[src/rtl/tff_sched_pkg.sv]
// Shared defaults and the round-robin pick used by the toggle scheduler.
package tff_sched_pkg;

    localparam int unsigned NReqDefault  = 4;
    localparam int unsigned WidthDefault = 8;
    localparam int unsigned MaxReq       = 8;
    localparam int unsigned MaxPtrW      = $clog2(MaxReq);
    localparam int unsigned PTR_W        = $clog2(NReqDefault);

    // One-hot pick of the first set req at or above ptr, wrapping at n_req.
    function automatic logic [MaxReq-1:0] rr_pick(input logic [MaxReq-1:0]  req,
                                                  input logic [MaxPtrW-1:0] ptr,
                                                  input int unsigned        n_req);
        logic [MaxReq-1:0] pick;
        logic              found;
        logic [MaxPtrW:0]  idx;
        pick  = '0;
        found = 1'b0;
        for (int unsigned k = 0; k < MaxReq; k++) begin
            if (k < n_req) begin
                idx = {1'b0, ptr} + (MaxPtrW + 1)'(k);
                if (idx >= (MaxPtrW + 1)'(n_req)) begin
                    idx = idx - (MaxPtrW + 1)'(n_req);
                end
                if (!found && req[idx[MaxPtrW-1:0]]) begin
                    pick[idx[MaxPtrW-1:0]] = 1'b1;
                    found                  = 1'b1;
                end
            end
        end
        return pick;
    endfunction

endpackage

[src/rtl/tff_bank.sv]
// Bank of WIDTH T flip-flops: each bit inverts on a rising edge when its t bit is set.
module tff_bank #(
    parameter int unsigned WIDTH = 8
) (
    input  logic             clk_i,
    input  logic             rst_ni,
    input  logic [WIDTH-1:0] t_i,
    output logic [WIDTH-1:0] q_o
);

    logic [WIDTH-1:0] q_q, q_d;

    always_comb begin
        q_d = q_q ^ t_i;
    end

    always_ff @(posedge clk_i or negedge rst_ni) begin
        if (!rst_ni) begin
            q_q <= '0;
        end else begin
            q_q <= q_d;
        end
    end

    assign q_o = q_q;

endmodule

[src/rtl/tff_toggle_sched.sv]
// Round-robin arbiter granting one requester per cycle; the winner's mask is registered
// as the pending T-vector and applied to the shared toggle bank on the following edge.
module tff_toggle_sched
    import tff_sched_pkg::*;
#(
    parameter int unsigned N_REQ = NReqDefault,
    parameter int unsigned WIDTH = WidthDefault
) (
    input  logic                   clk_i,
    input  logic                   rst_ni,
    input  logic [N_REQ-1:0]       req_i,
    input  logic [N_REQ*WIDTH-1:0] mask_i,
    input  logic                   hold_i,
    output logic [N_REQ-1:0]       gnt_o,
    output logic [WIDTH-1:0]       q_o,
    output logic                   idle_o
);

    localparam int unsigned PtrW = $clog2(N_REQ);

    logic [PtrW-1:0]   ptr_q, ptr_d;
    logic [N_REQ-1:0]  gnt_q, gnt_d;
    logic [WIDTH-1:0]  t_q, t_d;
    logic [MaxReq-1:0] req_ext, pick;

    assign req_ext = MaxReq'(req_i);
    assign pick    = rr_pick(req_ext, MaxPtrW'(ptr_q), N_REQ);

    always_comb begin
        gnt_d = '0;
        t_d   = '0;
        ptr_d = ptr_q;
        if (!hold_i && |req_i) begin
            gnt_d = pick[N_REQ-1:0];
            for (int unsigned i = 0; i < N_REQ; i++) begin
                if (pick[i]) begin
                    t_d   = mask_i[i*WIDTH +: WIDTH];
                    ptr_d = (i == N_REQ - 1) ? '0 : PtrW'(i + 1);
                end
            end
        end
    end

    always_ff @(posedge clk_i or negedge rst_ni) begin
        if (!rst_ni) begin
            gnt_q <= '0;
            t_q   <= '0;
            ptr_q <= '0;
        end else begin
            gnt_q <= gnt_d;
            t_q   <= t_d;
            ptr_q <= ptr_d;
        end
    end

    // Pending T-vector is applied regardless of hold, so a grant is never lost.
    tff_bank #(
        .WIDTH(WIDTH)
    ) u_bank (
        .clk_i (clk_i),
        .rst_ni(rst_ni),
        .t_i   (t_q),
        .q_o   (q_o)
    );

    assign gnt_o  = gnt_q;
    assign idle_o = (gnt_q == '0) && (t_q == '0);

endmodule

[config.mk]
export PLATFORM = asap7
export DESIGN_NAME = tff_toggle_sched
export DESIGN_NICKNAME = d
export VERILOG_FILES = /design/src/rtl/tff_sched_pkg.sv /design/src/rtl/tff_bank.sv /design/src/rtl/tff_toggle_sched.sv
export SDC_FILE = /design/constraint.sdc
export NUM_CORES = 1
export LEC_CHECK = 0
export ABC_AREA = 1
export BUFFER_PORTS_ARGS = -buffer_cell BUFx2_ASAP7_75t_R
export CAP_MARGIN = 25
export CORE_UTILIZATION = 59
export CORNER = BC
export CTS_CLUSTER_SIZE = 30
export DETAILED_ROUTE_END_ITERATION = 12
export PLACE_DENSITY = 0.93
export RECOVER_POWER = 50
export SLEW_MARGIN = 20
export SYNTH_ARGS = -nofsm -noshare
export SYNTH_HDL_FRONTEND = slang
export SYNTH_SLANG_ARGS = --single-unit
[constraint.sdc]
# times in ps, capacitances in fF
create_clock -name clk_i -period 620 [get_ports clk_i]
set_input_delay 62 -clock clk_i [delete_from_list [all_inputs] [get_ports clk_i]]
set_output_delay 62 -clock clk_i [all_outputs]
set_load 5 [all_outputs]
## After elaboration in Yosys (flattened, before gate mapping)

Index checks and enable logic that the tools add are counted.

| word-level totals | value |
|---|---|
| logic and storage cells | 82 |
| output and inout bits | 13 |
| bits of input ports | 39 |
| register bits after elaboration | 22 |

| cells by class | value |
|---|---|
| $lt $le $gt $ge | 12 |
| multiplexer cells | 37 |
| reductions and logical operators | 18 |
| add/subtract/negate cells | 7 |
| bitwise operators | 4 |

Operators by type and width:

| cell | number |
|---|---|
| $mux W8 | 5 |
| $mux W4 | 5 |
| $lt A3 B4 Y1 const B | 4 |
| $bmux W1 S3 | 4 |
| $demux W1 S3 | 4 |
| $ge A3 B1 Y1 const B | 4 |
| $mux W3 | 4 |
| $or A4 B4 Y4 | 3 |
| $mux W1 | 11 |
| $ge A3 B3 Y1 const B | 3 |
| $logic_and A1 B1 Y1 | 9 |
| $sub A3 B3 Y3 const B | 3 |
| $logic_not A8 Y1 | 1 |
| $mux W2 | 4 |
| $xor A8 B8 Y8 | 1 |
| $add A2 B2 Y3 const B | 2 |
| $logic_not A1 Y1 | 4 |
| $logic_not A4 Y1 | 1 |
| $reduce_bool A4 Y1 | 1 |
| $reduce_or A4 Y1 | 1 |
| $add A2 B1 Y3 const B | 1 |
| $ge A2 B3 Y1 const B | 1 |
| $sub A2 B3 Y3 const B | 1 |
| $reduce_and A2 Y1 | 1 |

## Depth between registers and ports, before layout

Gate-level depths: netlist (run 1).

| logic depth | value |
|---|---|
| depth in word-level cells | 19 |
| gate-level depth with buffers | 13 |
| gate-level depth less buffers | 12 |

## Cells and area by module

A second synthesis (run 1) with hierarchy kept.

| unflattened totals | value |
|---|---|
| cell total of the unflattened synthesis | 247 |
| area, all modules | 31.245 µm² |

Modules (own cells, without submodules):

| module | cells each | instances | area each (µm²) | seq. area each (µm²) |
|---|---|---|---|---|
| tff_toggle_sched | 222 | 1 | 26.419 | 5.307 |
| tff_bank | 25 | 1 | 4.826 | 3.033 |

## Worst setup path before layout (run 1)

OpenSTA, ideal clock, no wires.

| timing path | value |
|---|---|
| kind | flip-flop to flip-flop |
| start point | register ptr_q[0] |
| end point | register t_q[0] |
| arrival time | 249.1 ps |
| clock period less this slack | 264.0 ps |
| buffers on the path | 0 |
| setup slack | 356.0 ps |
| stages on the path, launching flop included | 13 |
| setup time | 14.9 ps |
| data required time | 605.1 ps |
| cells stage by stage | DFFASRHQNx1 -> INVx3 -> NOR2x1 -> NOR2x1 -> NAND2x1 -> NAND2x2 -> NOR2x2 -> NAND3x1 -> NAND3x1 -> NAND2x1 -> NAND2x1 -> NOR2x1 -> NOR2x2 |

| on the way | value |
|---|---|
| cells in the longest elaborated chain, start to end | 19 |
| elaborated cells between the ends (all ways) | 64 |
| those cells by class | add/sub: 7; order compare: 12; mux: 32; bitwise: 3; reduce/logical: 10 |

RTL lines:

| element | line | source |
|---|---|---|
| start, declared | tff_toggle_sched.sv:21 | `logic [PtrW-1:0] ptr_q, ptr_d;` |
| start signal, assigned | tff_toggle_sched.sv:52 | `ptr_q <= ptr_d;` |
| parallel branches: the longest is 13 deep, another holds $lt A3 B4 Y1 | - |  |
| $mux W4 * | tff_sched_pkg.sv:25 | `if (!found && req[idx[MaxPtrW-1:0]]) begin` |
| $mux W8 (3 in series) | tff_toggle_sched.sv:36 | `if (pick[i]) begin` |
| $mux W8 * | tff_toggle_sched.sv:36 |  |
| $mux W8 * | tff_toggle_sched.sv:33 | `if (!hold_i && \|req_i) begin` |
| via t_d[0] | tff_toggle_sched.sv:23 | `logic [WIDTH-1:0] t_q, t_d;` |
| end signal, assigned | tff_toggle_sched.sv:51 | `t_q <= t_d;` |
| end, declared | tff_toggle_sched.sv:23 |  |

Mark *: on every way through the listed nets, which the timed path passes. The select of a mux whose other input is x is not followed.
A chain may end at the register's enable or synchronous reset.

## Worst setup path in the final report (run 1)

| timing path | value |
|---|---|
| start point | register ptr_q[0] |
| end point | register t_q[7] |

The elaborated chain is that of the path after synthesis.

==> out/results.txt, run 1 <==
M2 Routed Length = 158 µm
first-pass GRT wire length = 733 µm
Setup-failing EPs final = 0
MaxCap Viol Count = 0
Crit Path Class = flop to flop
number of synthesized register bits = 22
Starting Density = 0.612
Synth cell types = 21
vias = 1744
DRC violations left = 0
share of cells above drive strength 1 = 0.333
instance area at placement = 31.8 µm²
M3 routed WL = 198 µm
clock skew = 2.62 ps
CP Max Fanout = 15
HP Class = primary input to async pin
Die Width = 8.68 µm
Top Layer Used = M5
Rows = 24
postcts setup bufs = 0
Period minus WS final = 339 ps
core region area = 43.0 µm²
routed len/inst = 1.33 µm
Overall Global Routing Usage = 0.0735
top cells by area, synth = DFFASRHQNx1 32%, NAND2x1 18%, NOR2x1 9.3%
Die Y = 8.68 µm
Max Slew Vio Count = 0
CTS Hold Bufs = 0
CTS tree = done
die area = 75.4 µm²
Util after Layout = 0.743
commonest cells in the synthesized netlist = 54 x NAND2x1, 28 x NOR2x1, 22 x DFFASRHQNx1, 20 x INVx1, 13 x NOR2x2
largest net degree at the start of global routing = 23
Worst-Skew Late Latency = 33 ps
fin crit share = 0.547
most common cell in the netlist = NAND2x1
Startpoint Class = flop
worst reg-to-reg setup slack = 281 ps
CTS clock-pin slew for the worst setup and hold paths = 24 ps
fmax = 2950 MHz
Num CTS Buffers = 3
clk root buf = BUFx2
worst endpoint required time = 648 ps
H-Tree Depth = 1
worst r2r dst = t_q[7]$_DFF_PN0_
status = completed
sequential fraction of the synthesis area = 0.316
I/O Buffers = 51
Placer Congestion = 0.511
Mapped Avg Cell Area = 0.133 µm²
fin area = 32.0 µm²
Most used DFF post-synth = DFFASRHQNx1
# IOs = 52
M4 WL = 44 µm
post-route ant nets = 0
area leader, netlist = DFFASRHQNx1
final setup margin = 281 ps
Reg2Reg Depth = 12
post-cts sizing count = 0
endpoints failing hold = 0
setup_tns = 0 ps
Crit. End Element = flop
area delta synth->final = 21.3%
worst rel slew slack = 0.579
Slew @ Worst Pin = 135 ps
detailed placement HPWL = 373 µm
clk buf depth = 2
synthesized area = 26.4 µm²
gr ovfl total = 0
WL final = 422 µm
TritonRoute pass-1 iters = 3
r2r startpoint = ptr_q[0]$_DFFE_PN0P_
Clock Sinks = 22
vias per inst = 5.48
vias in the first global route = 1711
cells after synthesis = 198
Post-synth ARST share = 1.00
post-synth top area share = 0.316
Critical Path AT = 367 ps
nets@finish = 311
Yosys warnings = 1
1st-iter DRT viols = 15
setup slack at placement = 286 ps
# diodes = 0
RSZ-0062 raised after global routing = false
-- metal layers --
layer	track usage	vias to the layer above
M1	-	728
M2	0.164	884
M3	0.145	112
M4	0.0194	20
M5	0.0305	0
M6	0	0
M7	0	-
-- worst max-delay path, cell delays in order (launching register included) --
cell,delay [ps]
DFFASRHQNx1,87
INVx3,23
NOR2x1,16
NOR2x1,15
NAND2x1,12
NAND2x2,11
NOR2x2,21
NAND3x1,22
NAND2x1,14
NOR2x2,13
NAND2x1,9
OAI21x1,61
NOR2x1,23
-- final cells by class --
class | instances | area (µm²)
clock buffers | 3 | 0.219
fillers | 228 | 11.1
flip-flops and latches | 22 | 8.34
repair buffers | 51 | 3.72
well taps | 48 | 1.40
multi-input cells | 151 | 16.4
tie cells | 22 | 0.962
inverters | 21 | 0.948
-- worst max path at each step --
| stage | startpoint | end | slack (ps) | cells past startpoint |
|---|---|---|---|---|
| global route | ptr_q[0]$_DFFE_PN0P_ | t_q[7]$_DFF_PN0_ | 266 | 12 |
| global placement | ptr_q[0]$_DFFE_PN0P_ | t_q[7]$_DFF_PN0_ | 291 | 12 |
| finish | ptr_q[0]$_DFFE_PN0P_ | t_q[7]$_DFF_PN0_ | 281 | 12 |
| floorplan | ptr_q[0]$_DFFE_PN0P_ | t_q[0]$_DFF_PN0_ | 356 | 12 |
| detailed placement | ptr_q[0]$_DFFE_PN0P_ | t_q[7]$_DFF_PN0_ | 286 | 12 |
| CTS | ptr_q[0]$_DFFE_PN0P_ | t_q[7]$_DFF_PN0_ | 281 | 12 |
-- logic make-up (layout without fill, tap and decap cells) --
group	Yosys count	after routing	share of synthesized area
compound gates	16	16	0.0697
xor+xnor	10	10	0.0614
buf+inv	24	75	0.0603
flops	22	22	0.316
other cells	1	22	0.00166
simple gates	125	125	0.491
-- layout by cell type, fill, tap and decap left out --
cell type,count
AND2x2,8
AND3x1,2
AND4x1,1
AND5x1,2
AO21x1,1
AOI21x1,6
BUFx2,54
DFFASRHQNx1,22
INVx1,20
INVx3,1
NAND2x1,54
NAND2x2,5
NAND3x1,12
NOR2x1,28
NOR2x2,13
OAI21x1,9
TIEHIx1,22
XNOR2x2,1
XOR2x1,1
XOR2x2,8
-- flip-flops by register name, indices dropped and copies added, names as in the netlist --
register    flops
t_q             8
u_bank.q_o      8
gnt_o           4
ptr_q           2
-- per-stage QoR --
| step | instances | hold slack, ps |
|---|---|---|
| CTS | 318 | 34.7 |
| global route | 318 | 33.4 |
| global placement | 315 | 49.0 |
| floorplan | 219 | 45.1 |
| finish | 318 | 33.7 |
| detailed placement | 315 | 49.7 |
Power of run 1 is not shown: default switching activity piles up to over one toggle a cycle in this logic, so the estimate is an artifact.
==> run 2: changes to the inputs <==
--- a/config.mk
+++ b/config.mk
@@ -8,11 +8,11 @@
 export ABC_AREA = 1
 export BUFFER_PORTS_ARGS = -buffer_cell BUFx2_ASAP7_75t_R
 export CAP_MARGIN = 25
-export CORE_UTILIZATION = 59
+export CORE_UTILIZATION = 49
 export CORNER = BC
 export CTS_CLUSTER_SIZE = 30
 export DETAILED_ROUTE_END_ITERATION = 12
-export PLACE_DENSITY = 0.93
+export PLACE_DENSITY = 0.83
 export RECOVER_POWER = 50
 export SLEW_MARGIN = 20
 export SYNTH_ARGS = -nofsm -noshare
==> constraint.sdc (replaced) <==
# times in ps, capacitances in fF
create_clock -name clk_i -period 290 [get_ports clk_i]
set_input_delay 29 -clock clk_i [delete_from_list [all_inputs] [get_ports clk_i]]
set_output_delay 29 -clock clk_i [all_outputs]
set_load 5 [all_outputs]
==> run 2 against run 1 <==
Against the previous run:
- core utilization is 6.7 points lower
- clock-buffer cell count is 1 higher
- register-to-register slack worse by 270 ps
- flip-flop and latch count stayed put
- wire length is 8.1% higher
==> out/results.txt, run 2 (synthesis gave the netlist of run 1 again) <==
CTS tree = done
vias in the first global route = 1752 (+2.4%)
first-pass GRT wire length = 747 µm (+1.9%)
Worst-Skew Late Latency = 34 ps (about the same)
core region area = 51.2 µm² (+19%)
CTS clock-pin slew for the worst setup and hold paths = 25 ps (about the same)
clk buf depth = 2 (unchanged)
Multi-input gate area = 17.0 µm² (+4.0%)
share of cells above drive strength 1 = 0.388 (+0.0548)
M3 routed WL = 239 µm (+21%)
Startpoint Class = flop
HP Class = primary input to flop
Placer Congestion = 0.512 (about the same)
CP Max Fanout = 9 (-6)
setup_tns = 0 ps (unchanged)
die area = 87.1 µm² (+16%)
detailed placement HPWL = 386 µm (+3.5%)
endpoints failing hold = 0 (unchanged)
Slew @ Worst Pin = 78.7 ps (-55.8 ps)
post-route ant nets = 0 (unchanged)
M2 Routed Length = 154 µm (-2.5%)
vias = 1779 (+2.0%)
Num CTS Buffers = 3 (unchanged)
area delta synth->final = 31.1%
vias per inst = 5.26 (-4.0%)
clock skew = 2.51 ps (-0.103 ps)
H-Tree Depth = 1 (unchanged)
Die Width = 9.33 µm (+7.5%)
WL final = 456 µm (+8.1%)
# IOs = 52 (unchanged)
worst endpoint required time = 321 ps (-327 ps)
Max Slew Vio Count = 0 (unchanged)
worst rel slew slack = 0.754 (+0.175)
MaxCap Viol Count = 0 (unchanged)
nets@finish = 326 (+4.8%)
fmax = 3560 MHz (+21%)
Rows = 26 (+8.3%)
largest net degree at the start of global routing = 23 (unchanged)
commonest non-fill, non-tap cell in the layout = BUFx2
Die Y = 9.33 µm (+7.5%)
clk root buf = BUFx2
M4 WL = 41 µm (-6.8%)
gr ovfl total = 0 (unchanged)
Period minus WS final = 281 ps (-58.1 ps)
Crit. End Element = flop
Setup-failing EPs final = 0 (unchanged)
Overall Global Routing Usage = 0.0658 (-0.00770)
DRC violations left = 0 (unchanged)
register area = 8.34 µm² (unchanged)
# diodes = 0 (unchanged)
routed len/inst = 1.35 µm (+1.7%)
fin crit share = 0.969 (+0.422)
I/O Buffers = 51 (unchanged)
1st-iter DRT viols = 32 (+17)
Critical Path AT = 312 ps (-55 ps)
status = completed
Starting Density = 0.515 (-0.0974)
Clock Sinks = 22 (unchanged)
TritonRoute pass-1 iters = 2 (-1)
most frequent cells in the layout = 55 x BUFx2, 54 x NAND2x1, 28 x NOR2x1, 22 x DFFASRHQNx1, 22 x TIEHIx1
Crit Path Class = flop to flop
Fill cells = 278 (+22%)
## run 2: cell types whose count changed in the layout (fill, tap and decap cells not counted), sizes merged
cell	change
BUF	+16
## run 2: final timing paths
| kind | start | endpoint | slack, ps | cells after the start |
|---|---|---|---|---|
| worst max-delay path | ptr_q[0]$_DFFE_PN0P_ | t_q[7]$_DFF_PN0_ | 9 | 14 |
| min in group asynchronous | rst_ni | u_bank.q_o[5]$_DFF_PN0_ | 12 | 2 |
| worst min-delay path | hold_i | gnt_o[3]$_DFF_PN0_ | 6 | 2 |
| worst min register to register | t_q[0]$_DFF_PN0_ | u_bank.q_o[0]$_DFF_PN0_ | 48 | 1 |
| worst max register to register | ptr_q[0]$_DFFE_PN0P_ | t_q[7]$_DFF_PN0_ | 9 | 14 |
| max in group asynchronous | rst_ni | gnt_o[0]$_DFF_PN0_ | 263 | 2 |
## run 2: critical path, cell delays in order, from the launching register on
cell and delay (ps):
DFFASRHQNx1 46, BUFx6f 18, BUFx6f 16, XOR2x1 20, OAI21x1 16, NAND2x2 14
NOR2x2 19, BUFx6f 20, NAND3x1 18, INVx1 11, NOR2x1 16, NAND2x1 9
OAI21x1 19, BUFx6f 20, NOR2x1 10
## run 2: routing by layer
layer	part of all wire	up-vias	GRT usage
M1	-	754	-
M2	0.34	918	0.132
M3	0.52	81	0.139
M4	0.090	26	0.0230
M5	0.046	0	0.0259
M6	0	0	0
M7	0	-	0
## run 2: layout make-up
type | count | area share
multi-input combinational | 151 | 0.493
sequential | 22 | 0.241
timing repair buffer | 66 | 0.155
tap | 52 | 0.0439
tie | 22 | 0.0278
inverter | 21 | 0.0274
clock buffer | 4 | 0.0114
## run 2: repair_timing
item                                    4_1_cts  5_1_grt
hold buffers                                  1        0
setup buffers                                 0        9
endpoints found under the setup margin        0        8
endpoints found under the hold margin        10        0
resized for setup                             0        7
## run 2: per-stage QoR
stage,area (µm²),utilization,hold slack [ps],setup WS (ps),std cells
finish,34.6,0.675,5.76,9.00,338
global route,34.6,0.675,4.26,-0.281,338
CTS,32.8,0.641,5.10,11.1,328
detailed placement,32.3,0.632,39.8,15.8,323
global placement,32.3,0.632,39.6,20.2,323
floorplan,27.3,-,12.1,26.0,219
Power of run 2 is left out for the same reason.
==> run 3: changes to the inputs <==
--- a/config.mk
+++ b/config.mk
@@ -8,13 +8,15 @@
 export ABC_AREA = 1
 export BUFFER_PORTS_ARGS = -buffer_cell BUFx2_ASAP7_75t_R
 export CAP_MARGIN = 25
-export CORE_UTILIZATION = 49
+export CORE_UTILIZATION = 51
 export CORNER = BC
 export CTS_CLUSTER_SIZE = 30
 export DETAILED_ROUTE_END_ITERATION = 12
-export PLACE_DENSITY = 0.83
+export PLACE_DENSITY = 0.84
 export RECOVER_POWER = 50
 export SLEW_MARGIN = 20
 export SYNTH_ARGS = -nofsm -noshare
 export SYNTH_HDL_FRONTEND = slang
+export SYNTH_HIERARCHICAL = 1
+export SYNTH_MINIMUM_KEEP_SIZE = 0
 export SYNTH_SLANG_ARGS = --single-unit
==> run 3 against run 2 <==
Against the previous run:
- die area increased by 11%
- non-clock buffer count unchanged
- highest routed layer unchanged
- sequential share of layout area decreased by 2.2 points
- worst setup slack lost 0.53 ps
- wire length grew 17%
- synthesized cell count is 25% higher
- via count rose by 17%
==> out/results.txt, run 3 <==
Yosys warnings = 33 (+32)
Fill cells = 327 (+18%)
Most used DFF post-synth = DFFASRHQNx1
endpoints failing hold = 0 (unchanged)
total power = 1.42 mW
top cells by area, synth = DFFASRHQNx1 27%, OAI21x1 14%, NOR2x2 10%
instance area at placement = 37.1 µm² (+15%)
Die Width = 9.83 µm (+5.3%)
Synth cell types = 23 (+9.5%)
cells after synthesis = 247 (+25%)
worst reg-to-reg setup slack = 8 ps (about the same)
Peak VDD IR = 0.00859 V
Starting Density = 0.531 (+0.0164)
worst endpoint required time = 312 ps (-9 ps)
clk root buf = BUFx2
DRC violations left = 0 (unchanged)
Max Slew Vio Count = 0 (unchanged)
core region area = 58.8 µm² (+15%)
Critical Path AT = 303 ps (-9 ps)
TritonRoute pass-1 iters = 3 (+1)
Rows = 28 (+7.7%)
Hold Path Depth = 2 (unchanged)
routed len/inst = 1.38 µm (+2.5%)
HP Class = primary input to flop
clock skew = 2.49 ps (-0.0248 ps)
Post-synth ARST share = 1.00 (unchanged)
area leader, netlist = DFFASRHQNx1
MaxCap Viol Count = 0 (unchanged)
PwrDens = 37400 mW/mm²
Clock Sinks = 22 (unchanged)
Mapped Avg Cell Area = 0.126 µm² (-5.0%)
worst r2r dst = t_q[3]$_DFF_PN0_
most frequent cells in the layout = 55 x BUFx2, 51 x INVx1, 37 x OAI21x1, 32 x NOR2x1, 26 x NAND2x1
Cell Chain, Critical Path = BUFx6f > XNOR2x1 > NAND2x2 > NAND2x2 > NOR2x2 > NAND2x2 > NOR2x2 > NOR2x2 > NAND2x1 > OAI21x1 > BUFx4f > NOR2x2
Worst-Skew Late Latency = 34 ps (about the same)
crit-path most repeated cell = NOR2x2
share of cells above drive strength 1 = 0.330 (-0.0578)
number of synthesized register bits = 22 (unchanged)
Crit Path Class = flop to flop
Placer Congestion = 0.526 (+2.7%)
worst rel slew slack = 0.770 (+0.0161)
CTS tree = done
CP Max Fanout = 17 (+8)
post-route ant nets = 0 (unchanged)
Startpoint Class = flop
fmax = 3550 MHz (-0.19%)
fin crit share = 0.971 (+0.00182)
Die Y = 9.83 µm (+5.3%)
Period minus WS final = 282 ps (+0.528 ps)
RSZ-0062 raised after global routing = false
clk buf depth = 2 (unchanged)
WL final = 534 µm (+17%)
H-Tree Depth = 1 (unchanged)
WHS Endpoint = gnt_o[1]$_DFF_PN0_
sequential fraction of the synthesis area = 0.267 (-0.0495)
Setup-failing EPs final = 0 (unchanged)
status = completed
synthesized area = 31.2 µm² (+19%)
max incr delay on CP = 45 ps (about the same)
Leak = 20.1 nW
r2r startpoint = ptr_q[0]$_DFFE_PN0P_
first-pass GRT wire length = 904 µm (+21%)
1st-iter DRT viols = 10 (-69%)
gr ovfl total = 0 (unchanged)
Crit. End Element = flop
most common cell in the netlist = INVx1
vias = 2089 (+17%)
area delta synth->final = 21.6%
die area = 96.6 µm² (+11%)
commonest cells in the synthesized netlist = 51 x INVx1, 37 x OAI21x1, 32 x NOR2x1, 26 x NAND2x1
Reg2Reg Depth = 12 (-2)
vias per inst = 5.41 (+2.8%)
largest net degree at the start of global routing = 23 (unchanged)
setup_tns = 0 ps (unchanged)
Overall Global Routing Usage = 0.0709 (+0.00507)
Hold Path Origin = hold_i
commonest non-fill, non-tap cell in the layout = BUFx2
fin area = 38.0 µm² (+9.9%)
CP max stage cell = DFFASRHQNx1
I/O Buffers = 51 (unchanged)
nets@finish = 371 (+14%)
CTS clock-pin slew for the worst setup and hold paths = 25 ps (about the same)
# diodes = 0 (unchanged)
Num CTS Buffers = 3 (unchanged)
detailed placement HPWL = 469 µm (+21%)
# IOs = 52 (unchanged)
final hold slack = 8.20 ps (+2.44 ps)
vias in the first global route = 2137 (+22%)
Slew @ Worst Pin = 73.6 ps (-5.15 ps)
post-synth top area share = 0.267 (-0.0495)
## run 3: how the worst max path moves through the flow
| stage | slack, ps | cells past startpoint | endpoint | start |
|---|---|---|---|---|
| 5_1_grt | 1 | 13 | t_q[5]$_DFF_PN0_ | ptr_q[0]$_DFFE_PN0P_ |
| 4_1_cts | 9 | 13 | t_q[3]$_DFF_PN0_ | ptr_q[0]$_DFFE_PN0P_ |
| 6_report | 8 | 12 | t_q[3]$_DFF_PN0_ | ptr_q[0]$_DFFE_PN0P_ |
| 2_1_floorplan | 28 | 12 | ptr_q[0]$_DFFE_PN0P_ | ptr_q[1]$_DFFE_PN0P_ |
| 3_3_place_gp | 16 | 13 | t_q[7]$_DFF_PN0_ | ptr_q[0]$_DFFE_PN0P_ |
| 3_5_place_dp | 14 | 13 | t_q[2]$_DFF_PN0_ | ptr_q[0]$_DFFE_PN0P_ |
## run 3: repair_timing
action / CTS / global route
hold buffers: 0 / 1
setup buffers: 0 / 7
hold endpoints to repair: 0 / 2
resized for setup: 0 / 1
endpoints found under the setup margin: 0 / 8
## run 3: per-layer routing
layer  GRT usage  part of all wire  wire [µm]
M3         0.145              0.50        267
M2         0.155              0.36        192
M5        0.0386             0.073         39
M4       0.00666             0.064         34
M6             0                 0          0
M7             0                 0          0
## run 3: metrics by stage
step                      worst slack, ps   util  cells
after floorplan                      27.7      -    267
after global placement               15.8  0.630    375
after detailed placement             13.6  0.630    375
after CTS                            9.05  0.634    378
after global routing                0.978  0.646    386
final                                8.47  0.646    386
## run 3: layout make-up
cell class                 instances  area, µm²  share of cell area
multi-input combinational        163       19.2               0.507
sequential                        22       8.34               0.219
timing repair buffer              66       5.10               0.134
inverter                          54       2.49              0.0656
tap                               56       1.63              0.0430
tie                               22      0.962              0.0253
clock buffer                       3      0.219             0.00576
## run 3: critical path: cells and delay by family (launching register included)
family | cells | cell delay [ps]
and+or+nand+nor | 8 | 123
xor gates and xnor gates | 1 | 31
buffers and inverters | 2 | 46
DFF | 1 | 45
AOI/OAI and AO/OA | 1 | 10
## run 3: power by group
part / leakage [nW] / switching [mW] / total, mW / internal, mW
sequential: 2.45 / 0.0428 / 0.221 / 0.178
combinational: 17.6 / 0.740 / 1.15 / 0.414
clock: 0.130 / 0.0325 / 0.0467 / 0.0142
total: 20.1 / 0.815 / 1.42 / 0.606
## run 3: logic make-up (layout without fill, tap and decap cells)
family	count (synthesis)	after routing	share of synthesized area
and+or+nand+nor	105	105	0.383
buffers and inverters	60	123	0.114
AOI/OAI and AO/OA	48	48	0.177
DFF	22	22	0.267
xor gates and xnor gates	10	10	0.0560
other	2	22	0.00280
(Power assumes the default switching activity.)
